`config.mk`:
```
export PLATFORM = asap7
export DESIGN_NAME = prt_riscv_lib_edge_det
export DESIGN_NICKNAME = d
export VERILOG_FILES = /design/src/rtl/prt_riscv_lib_edge_det.sv
export SDC_FILE = /design/constraint.sdc
export NUM_CORES = 1
export LEC_CHECK = 0
export BUFFER_PORTS_ARGS = -buffer_cell BUFx2_ASAP7_75t_R
export CORE_MARGIN = 1
export CORE_UTILIZATION = 45
export CORNER = TC
export DETAILED_ROUTE_END_ITERATION = 6
export PLACE_DENSITY = 0.69
export SLEW_MARGIN = 20
export SYNTH_ARGS = -nofsm -noshare
export SYNTH_HDL_FRONTEND = slang
export SYNTH_SLANG_ARGS = --single-unit
```
`constraint.sdc`:
```
# times in ps, capacitances in fF
create_clock -name CLK_IN -period 310 [get_ports CLK_IN]
set_input_delay 62 -clock CLK_IN [delete_from_list [all_inputs] [get_ports CLK_IN]]
set_output_delay 62 -clock CLK_IN [all_outputs]
set_load 2 [all_outputs]
```
`src/rtl/prt_riscv_lib_edge_det.sv`:
```
// prt_riscv_lib_edge_det: multi-channel synchronised, debounced edge detector with sticky events and IRQ
module prt_riscv_lib_edge_det #(
  parameter int P_CHANNELS    = 8,
  parameter int P_SYNC_STAGES = 2,
  parameter int P_FILTER_LEN  = 4
) (
  input  logic                    CLK_IN,
  input  logic                    RST_IN,
  input  logic                    CKE_IN,
  input  logic [P_CHANNELS-1:0]   A_IN,
  input  logic [2*P_CHANNELS-1:0] EDGE_SEL_IN,
  input  logic [P_CHANNELS-1:0]   CLR_IN,
  output logic [P_CHANNELS-1:0]   STA_OUT,
  output logic [P_CHANNELS-1:0]   RE_OUT,
  output logic [P_CHANNELS-1:0]   FE_OUT,
  output logic [P_CHANNELS-1:0]   EVT_OUT,
  output logic                    IRQ_OUT
);
  localparam int LP_CW = $clog2(P_FILTER_LEN + 1);
  localparam logic [LP_CW-1:0] LP_LAST = LP_CW'(P_FILTER_LEN - 1);
  logic [P_CHANNELS-1:0] w_s, w_commit, w_match;
  logic [P_CHANNELS-1:0] r_sta, r_re, r_fe, r_evt;
  logic [LP_CW-1:0]      r_cnt [P_CHANNELS];
  generate
    if (P_SYNC_STAGES > 0) begin : g_sync
      logic [P_CHANNELS-1:0] r_sync [P_SYNC_STAGES];
      always_ff @(posedge CLK_IN)
        if (RST_IN) begin
          for (int i = 0; i < P_SYNC_STAGES; i++) r_sync[i] <= '0;
        end else if (CKE_IN) begin
          r_sync[0] <= A_IN;
          for (int i = 1; i < P_SYNC_STAGES; i++) r_sync[i] <= r_sync[i-1];
        end
      assign w_s = r_sync[P_SYNC_STAGES-1];
    end else begin : g_nosync
      assign w_s = A_IN;
    end
  endgenerate
  // A commit happens on the enabled edge where the input has differed for the full filter length
  always_comb begin
    w_commit = '0;
    w_match  = '0;
    for (int c = 0; c < P_CHANNELS; c++) begin
      w_commit[c] = CKE_IN && (w_s[c] != r_sta[c]) && (r_cnt[c] == LP_LAST);
      w_match[c]  = w_s[c] ? EDGE_SEL_IN[2*c] : EDGE_SEL_IN[2*c+1];
    end
  end
  always_ff @(posedge CLK_IN)
    if (RST_IN) begin
      r_sta <= '0;
      r_re  <= '0;
      r_fe  <= '0;
      r_evt <= '0;
      for (int c = 0; c < P_CHANNELS; c++) r_cnt[c] <= '0;
    end else begin
      r_re  <= w_commit & w_s;
      r_fe  <= w_commit & ~w_s;
      r_sta <= r_sta ^ w_commit;
      r_evt <= (r_evt & ~CLR_IN) | (w_commit & w_match);
      if (CKE_IN)
        for (int c = 0; c < P_CHANNELS; c++)
          r_cnt[c] <= (w_s[c] == r_sta[c] || w_commit[c]) ? '0 : r_cnt[c] + 1'b1;
    end
  assign STA_OUT = r_sta;
  assign RE_OUT  = r_re;
  assign FE_OUT  = r_fe;
  assign EVT_OUT = r_evt;
  assign IRQ_OUT = |r_evt;
endmodule

```
# Word level (Yosys, flattened, before mapping)
# Memory sizes are Yosys's and may differ from the RTL's.
# Cells that the tools add are included.
# totals
reg_bits	32
latch_bits	0
ram_bits	40
romBits	0
in_bits	35
output_inout_bits	33
elab_cells	112
n_memories	2
# classes
add_sub_neg	8
multipliers	0
div	0
order_cmp	0
eq_ne	24
shift	0
n_mux	31
bitwise_logic	18
n_reduce_logical	25
# mem_list
name	depth	width	rd	rd_clocked_by_memory_dff	wr	line_no	source
r_cnt	8	3	8	0	8	23	logic [LP_CW-1:0] r_cnt [P_CHANNELS];
g_sync.r_sync	2	8	2	0	2	26	logic [P_CHANNELS-1:0] r_sync [P_SYNC_STAGES];
# ops
op	n
2-to-1 mux 3 bit	16
AND 8 bit	4
adder 3 x 1 -> 3 bit, second input constant	8
equality test 3 x 2 -> 1 bit, second input constant	8
logical AND 1 bit	16
2-to-1 mux 8 bit	2
inverter 8 bit	2
2-to-1 mux 1 bit	13
OR 1 bit	10
equality test 1 bit	8
logical OR 1 bit	8
!= test 1 bit	8
OR 8 bit	1
OR reduction 8 bit	1
bitwise XOR 8 bit	1

# Logic depth before layout (Yosys ltp)
# Gate-level depths: netlist of the first run.
# depth
word_depth	6
ltp_mapped	5
mapped_depth_nobuf	4

# Least setup slack after synthesis of the first run
# No wires, ideal clock.
# synth_path
kind	register to output
start	reg r_evt[5] (netlist: EVT_OUT[5])
end	out IRQ_OUT
arrival_time_ps	141.5
required_ps	248.0
slack_ps	106.5
stages_incl_launch_ff	4
path_buffers	0
path_cell_list	DFFHQNx1 > AND4x1 > AND5x1 > INVx1
# synth_between
elab_chain_len	1
# synth_rtl
element	line_no	source
start, declared	22	logic [P_CHANNELS-1:0] r_sta, r_re, r_fe, r_evt;
start signal, assigned	59	r_evt <= (r_evt & ~CLR_IN) | (w_commit & w_match);
OR reduction 8 bit	68	assign IRQ_OUT = |r_evt;
end, declared	17	output logic IRQ_OUT
# Every way passes these cells.

# Worst setup path in the final report of the first run
# layout_path
start	reg r_evt[3] (netlist: EVT_OUT[3])
end	out IRQ_OUT
# The elaborated chain is that of the path after synthesis.

==> run summary, run 1 <==
The count of pins over their slew limit was 0. The quantity of I/O buffers inserted on ports came out at 67. By area, the combinational part of the netlist is dominated by simple AND/OR/NAND/NOR gates. Summed over all instances, the cell type with the most area after synthesis is DFFHQNx1_ASAP7_75t_R. The synthesized area per cell is between 0.1 and 0.15 um2. The antenna cell count came out at 0. The most frequent standard cell in the layout excluding fill and tap cells is BUFx2_ASAP7_75t_R.

Once detail routing completed, the nets flagged for antenna violations numbered 0. The remaining global-route overflow came out at 0. The routed length per instance came out at roughly 1.5 um.

In this run the power spent charging and discharging nets is 0.000119 W. By area the synthesized netlist is led by DFFHQNx1_ASAP7_75t_R (47%), OA211x2_ASAP7_75t_R (8.1%), NOR2x1_ASAP7_75t_R (7.9%), INVx1_ASAP7_75t_R (5.5%), OA21x2_ASAP7_75t_R (4.6%). The cell area after placement is approximately 50 um2. The die boundary height is 11.9 um. The first-pass iteration count of the detailed router is 4. The clock network latency to the later pin of the worst-skew pair is 62 ps. The flow ran to the end, and the final reports show no timing, DRC or antenna violations. The number of buffers and inverters on the critical path is 2. The final routed DRC violation total is 0.

The register cell area after layout is approximately 21 um2. The post-route setup TNS came out at 0 ps. Traced cell by cell, the critical path runs through AND4x1 -> AND5x1 -> INVx1 -> BUFx2. The total power density per cell area came out at 9520 nW/um2.

The required time of the critical path is 248 ps. The number of hold buffers added after CTS was 0. For this design the top-level I/O count stands at 68. The slew of the pin with the lowest slew margin came out at between 60 and 70 ps. Data arrives at the worst endpoint at between 200 and 250 ps. The root buffer cell is BUFx2_ASAP7_75t_R.

The post-route standard cell area excluding fillers came out at ~52 um2. The area fraction of the dominant cell type after synthesis came out at 0.473. The placed wire-length estimate after detailed placement came out at between 500 and 600 um. The post-layout instance count excluding filler cells came out at 487. The wire length of the first global-routing pass is approximately 1.2 mm.

The global placer's final weighted congestion came out at 0.538. The static power due to leakage came out at around 48 nW. The synthesized instance count is 339. The compound-gate portion of the synthesized area is 0.163. Setup repair after global routing left no endpoint under its margin. The number of nets produced by synthesis is ~370. The cell family contributing the most delay on the critical path is simple AND/OR/NAND/NOR gates. The H-tree was split into 3 levels. The wire length after detailed routing came out at roughly 710 um. The adder-cell share of the synthesized area is 0. Counting along the longest clock path gives a buffer depth of 2.

The worst setup path is captured at an output pin. The number of hold-slack violations in the final timing report was 0. The number of global-route vias before repair came out at around 2800. The final hold slack came out at ~12 ps.

The die covers 142 um2. The part of the total power dissipated in combinational logic is 0.096. The portion of the clock cycle consumed by the worst path in the final layout is 0.952. The part of the power in the clock network came out at 0.330. The sequential-to-total area share from yosys stat is 0.473. The maximum fanout encountered on the critical timing path is 2. The share of post-route cells with drive strength above 1 came out at 0.439. The initial detailed-routing violation count is 49. For this run, the total global-route usage over all layers was measured as 0.0640.

Clock-pin slew was measured on the worst setup and hold paths at roughly 35 ps. The min-delay analysis places its worst path in the category in -> reg. After detailed routing, the M3 layer carries 313 um of wire. The final worst clock skew came out at slightly below 6 ps. The via count of the routed design is between 3000 and 4000. The maximum number of pins on one net before global-route repair is 26. In this design, the stage delay of the slowest critical-path cell is roughly 63 ps. The worst ir drop on vdd came out at 3.30 mV.

The multi-input gate area in the final layout is 19.6 um2. The synthesized-area fraction occupied by and/or/nand/nor cells is 0.250. Among all stages on the critical path, the largest delay is contributed by DFFHQNx1_ASAP7_75t_R.

The achievable clock frequency came out at between 3000 and 4000 MHz. The number of placed instances with taps included is between 400 and 500. The total number of nets in the final design is around 450. TritonCTS built the clock tree. The floorplan has 36 rows. The M4 routed wirelength is 65 um. The horizontal die dimension is about 12 um. Leaving out fill and tap cells, the most frequent cells in the layout are BUFx2_ASAP7_75t_R (78), DFFHQNx1_ASAP7_75t_R (72), INVx1_ASAP7_75t_R (56). The clock buffer count from CTS is 9. The fraction of power spent switching nets came out at 0.239. The number of clock sinks seen by CTS came out at between 70 and 80. The total internal power came out at 0.000380 W. The fraction of synthesized cell area in xor and xnor cells is 0.0289. Across the run, the number of max-cap violations was 0. The worst setup path is launched from a register.

Setup violations remaining at the end of the flow were counted as 0. The power share of the sequential group came out at 0.574. After synthesis the netlist holds a flip-flop and latch count of ~70. The final period demand of the worst path is around 300 ps. The critical path start-end classification is reg -> out. Dividing the detail-routed via count by the number of cells gives ~6.2. The post-synthesis to final-layout area growth came out at 18.0%. The initial standard-cell utilization of the core came out at 0.463. For this run, the number of Yosys warnings is 1.

The post-synthesis instance area came out at 44.4 um2. The fill cell instance count of the final layout is just over 500. The M2 layer wirelength in the final routing is 291 um.

In this run the standard cell core region covers 96.1 um2. The relative slew slack came out at 0.796. In this run, distinct cell masters in the synthesized netlist total 22.
[synthesized netlist by cell type]
master and count:
NAND2x1_ASAP7_75t_R 19, AO32x2_ASAP7_75t_R 4, AND2x2_ASAP7_75t_R 12, OA21x2_ASAP7_75t_R 20
AOI211x1_ASAP7_75t_R 1, BUFx2_ASAP7_75t_R 4, AND3x1_ASAP7_75t_R 22, DFFHQNx1_ASAP7_75t_R 72
AND4x1_ASAP7_75t_R 12, NOR2x2_ASAP7_75t_R 2, OA211x2_ASAP7_75t_R 31, OR2x2_ASAP7_75t_R 5
BUFx3_ASAP7_75t_R 6, INVx1_ASAP7_75t_R 56, AND5x1_ASAP7_75t_R 1, AND3x2_ASAP7_75t_R 9
XOR2x2_ASAP7_75t_R 8, NOR2x1_ASAP7_75t_R 40, BUFx6f_ASAP7_75t_R 2, INVx2_ASAP7_75t_R 2
AO21x1_ASAP7_75t_R 10, BUFx4f_ASAP7_75t_R 1
[state kept, by name (all words and copies together), names as in the netlist]
name	flops
EVT_OUT	8
FE_OUT	8
g_sync.r_sync	16
STA_OUT	8
r_cnt	24
RE_OUT	8
[power by group through the flow]
stage | clock network (W) | logic [W] | registers, W
finish | 0.000165 | 0.0000479 | 0.000287
global route | 0.000176 | 0.0000505 | 0.000287
CTS | 0.000167 | 0.0000481 | 0.000287
detailed placement | 0 | 0.0000479 | 0.000299
global placement | 0 | 0.0000477 | 0.000299
floorplan | 0 | 0.0000383 | 0.000298
[per-stage QoR]
step | total power [W] | setup slack (ps) | utilization
CTS | 0.000502 | 5.60 | 0.545
global placement | 0.000346 | 67.8 | 0.529
detailed placement | 0.000347 | 65.6 | 0.529
floorplan | 0.000336 | 107 | -
finish | 0.000499 | 14.9 | 0.546
global route | 0.000513 | 2.91 | 0.546
[path summary, 6_finish.rpt]
path                                    from                          to  slack [ps]  cells past startpoint
setup reg to reg  r_cnt[0][15]$_SDFFCE_PP0P_       EVT_OUT[5]$_SDFF_PP0_         106                      4
hold reg to reg   r_cnt[0][23]$_SDFFCE_PP0P_  r_cnt[0][23]$_SDFFCE_PP0P_          53                      1
hold / removal                        RST_IN       STA_OUT[7]$_SDFF_PP0_          12                      2
setup / recovery       EVT_OUT[3]$_SDFF_PP0_                     IRQ_OUT          15                      4
[cell type report]
type / instances / share of cell area
clock buffers: 15 / 0.0275
clock inverters: 1 / 0.00139
inverters: 58 / 0.0490
multi-input cells: 196 / 0.375
flip-flops and latches: 72 / 0.401
well taps: 72 / 0.0401
repair buffers: 73 / 0.107
[kinds of logic after synthesis]
family / count (synthesis)
AOI/OAI and AO/OA: 66
xor gates and xnor gates: 8
and+or+nand+nor: 122
buffers and inverters: 71
DFF: 72
[repair_timing]
item / CTS / global route
resized for setup: 0 / 0
endpoints found under the setup margin: 0 / 1
setup buffers: 0 / 1
[metal layers]
| metal | up-vias | part of all wire | track usage |
|---|---|---|---|
| M1 | 1255 | - | - |
| M2 | 1567 | 0.41 | 0.145 |
| M3 | 142 | 0.44 | 0.112 |
| M4 | 47 | 0.091 | 0.0262 |
| M5 | 0 | 0.058 | 0.0348 |
| M6 | 0 | 0 | 0 |
| M7 | - | 0 | 0 |
Note: power is estimated with default switching activity, not from simulation.
==> run 2: changes to the inputs <==
CORE_MARGIN = 1.5   (was 1)
==> run 2 against run 1 <==
Sequential cell count unchanged. Via count fell by 0.17%. Register-to-register slack better by 2 ps. Die area rose by 17%. Critical path depth unchanged. Final area barely moved. Sequential share of layout area about the same. Clock power is essentially flat. Critical endpoint unchanged. Largest cell class unchanged.
==> run summary, run 2 (synthesized netlist as in run 1, its figures left out) <==
The sort of element at the start of the critical path is a register. The critical register-to-register path startpoint is r_cnt[0][15]$_SDFFCE_PP0P_. The portion of the clock cycle consumed by the worst path in the final layout was 0.957 (+0.00483). The clock tree buffer depth was 2 (unchanged). The slew of the pin with the lowest slew margin came out at 119 ps (+54.2 ps). The number of buffer and inverter stages on the critical path was 2 (unchanged). The top cell types in the final layout, fill and taps aside, are BUFx2_ASAP7_75t_R (77), DFFHQNx1_ASAP7_75t_R (72), INVx1_ASAP7_75t_R (56). The global placer's final weighted congestion is 0.511 (-4.9%). Leaving out fill and tap cells, the most frequent cell in the layout is BUFx2_ASAP7_75t_R.

The total number of nets in the final design was 446 (+0.22%). The hold path depth is 2 (unchanged). The count of pins over their slew limit is 0 (unchanged). The critical path depth in cells came to 4 (unchanged). The worst-path cell with the longest stage delay is DFFHQNx1_ASAP7_75t_R.

The signal on the critical path passes through AND4x1 -> AND5x1 -> INVx1 -> BUFx2. The flip-flop count of the largest register after layout is 24 (unchanged). The core outline area was 96.1 um2 (unchanged). The final count of negative-setup-slack endpoints came to 0 (unchanged).

The I/O pin total came to 68 (unchanged). The total power density per cell area is 9500 nW/um2 (-0.29%). The maximum number of pins on one net before global-route repair came out at 27 (+3.8%). Setup repair after global routing left no endpoint under its margin. The quantity of I/O buffers inserted on ports came to 67 (unchanged). The multi-input gate area in the final layout came out at 19.6 um2 (unchanged). The overall die area came out at 167 um2 (+17%).

The total number of H-tree levels came out at 3 (unchanged). The worst stage delay on the critical path is 63 ps (about the same). The clock network latency to the later pin of the worst-skew pair is 63 ps (about the same). The final period demand of the worst path is 297 ps (+1.50 ps). The total routing usage reported by global routing is 0.0585 (-0.00556). The final routed DRC violation total is 0 (unchanged). The die boundary height is 12.9 um (+8.4%).

The post-cts hold buffer count came to 0 (unchanged). The achievable clock frequency came to 3370 MHz (-0.50%). The remaining global-route overflow is 0 (unchanged). The critical path starts at EVT_OUT[3]$_SDFF_PP0_. The antenna cell count is 0 (unchanged). The clock buffer count from CTS came to 9 (unchanged). The initial standard-cell utilization of the core is 0.463 (unchanged). The number of maximum-capacitance constraint violations came out at 0 (unchanged). The first-pass iteration count of the detailed router came out at 3 (-1). The root buffer cell is BUFx2_ASAP7_75t_R.

The number of hold-slack violations in the final timing report came to 0 (unchanged). The static power due to leakage came to 47.8 nW (-0.21%). The total power after layout came out at 0.000497 W (-0.32%).

The post-route setup TNS was 0 ps (unchanged). The placed wire-length estimate after detailed placement is 591 um (+9.0%). The largest registers in the layout are r_cnt x24, g_sync.r_sync x16. TritonCTS built the clock tree. The number of cells on the worst reg-to-reg path is 4 (unchanged). The final worst clock skew is 5.20 ps (-0.659 ps). The horizontal die dimension is 12.9 um (+8.4%). The initial detailed-routing violation count is 80 (+63%).

The final antenna-violating net count is 0 (unchanged). The share of post-route cells with drive strength above 1 came out at 0.440 (+0.00135). The worst ir drop on vdd came out at 2.56 mV (-22%). The number of rows created at floorplan came out at 36 (unchanged). The worst hold path class is in -> reg. The number of global-route vias before repair came out at 2831 (+2.3%). The start point of the worst hold path is RST_IN. Ranked by flip-flop count, first place goes to r_cnt.

The wire length after detailed routing came to 775 um (+8.8%). The routed length per instance is 1.59 um (+8.6%). The detailed-route vias per instance is 6.16 (-0.37%).

The required time of the critical path is 248 ps (about the same). The post-synthesis to final-layout area growth came out at 17.9% (about the same). The final hold slack came to 13.4 ps (+1.76 ps). The register clock-pin slew on the reported worst setup and hold paths is 35 ps (about the same). The flow ran to the end, and the final reports show no timing, DRC or antenna violations. The fill cell instance count of the final layout came out at 520 (+2.4%). The via count of the routed design is 3006 (-0.17%).

The critical path in this run is classified as reg -> out. The arrival time at the worst endpoint is 235 ps (about the same). The top cell family by delay on the critical path is simple AND/OR/NAND/NOR gates.

The wire length of the first global-routing pass came out at 1.26 mm (+7.9%). The register cell area after layout is 21.0 um2 (unchanged). The relative slew slack came out at 0.627 (-0.169). STA classifies the critical path endpoint as an output pin. The post-layout utilization of the core is 0.545 (about the same). The maximum fanout encountered on the critical timing path is 2 (unchanged). The number of clock sinks seen by CTS is 72 (unchanged).
run 2: cell count changes in the layout (fill, tap and decap cells not counted):
cell and delta:
BUFx10_ASAP7_75t_R -1, BUFx2_ASAP7_75t_R -1, BUFx3_ASAP7_75t_R +2, BUFx4f_ASAP7_75t_R +2
BUFx6f_ASAP7_75t_R -1
run 2: path summary, 6_finish.rpt:
path / end / slack [ps]
max: IRQ_OUT / 13
min: STA_OUT[7]$_SDFF_PP0_ / 13
max reg2reg: EVT_OUT[5]$_SDFF_PP0_ / 108
min reg2reg: r_cnt[0][11]$_SDFFCE_PP0P_ / 53
run 2: layout make-up:
class,count,share of cell area
clock buffer,15,0.0267
clock inverter,1,0.00139
inverter,58,0.0490
multi-input combinational,196,0.375
sequential,72,0.401
tap,72,0.0401
timing repair buffer,74,0.107
run 2: repair_timing:
item / CTS / global route
resized for setup: 0 / 0
setup buffers: 0 / 1
setup endpoints to repair: 0 / 1
run 2: metrics by stage:
stage	instance area, um2	worst slack, ps	cells
after floorplan	44.4	107	339
after global placement	50.8	54.5	471
after detailed placement	50.8	51.6	471
after CTS	52.3	6.44	487
after global routing	52.4	0.913	488
final	52.4	13.4	488
run 2: layer usage:
| metal | track usage | wire length (um) | vias up |
|---|---|---|---|
| M3 | 0.107 | 350 | 125 |
| M6 | 0 | 0 | 0 |
| M5 | 0.0239 | 38 | 0 |
| M1 | - | - | 1257 |
| M2 | 0.128 | 315 | 1578 |
| M4 | 0.0306 | 71 | 46 |
| M7 | 0 | 0 | - |
run 2: where the power goes:
group	internal (W)	total [W]	switching, W	leakage [nW]
Clock	0.0000701	0.000163	0.0000926	1.61
Combinational	0.0000251	0.0000484	0.0000232	30.3
Sequential	0.000280	0.000286	0.00000670	15.9
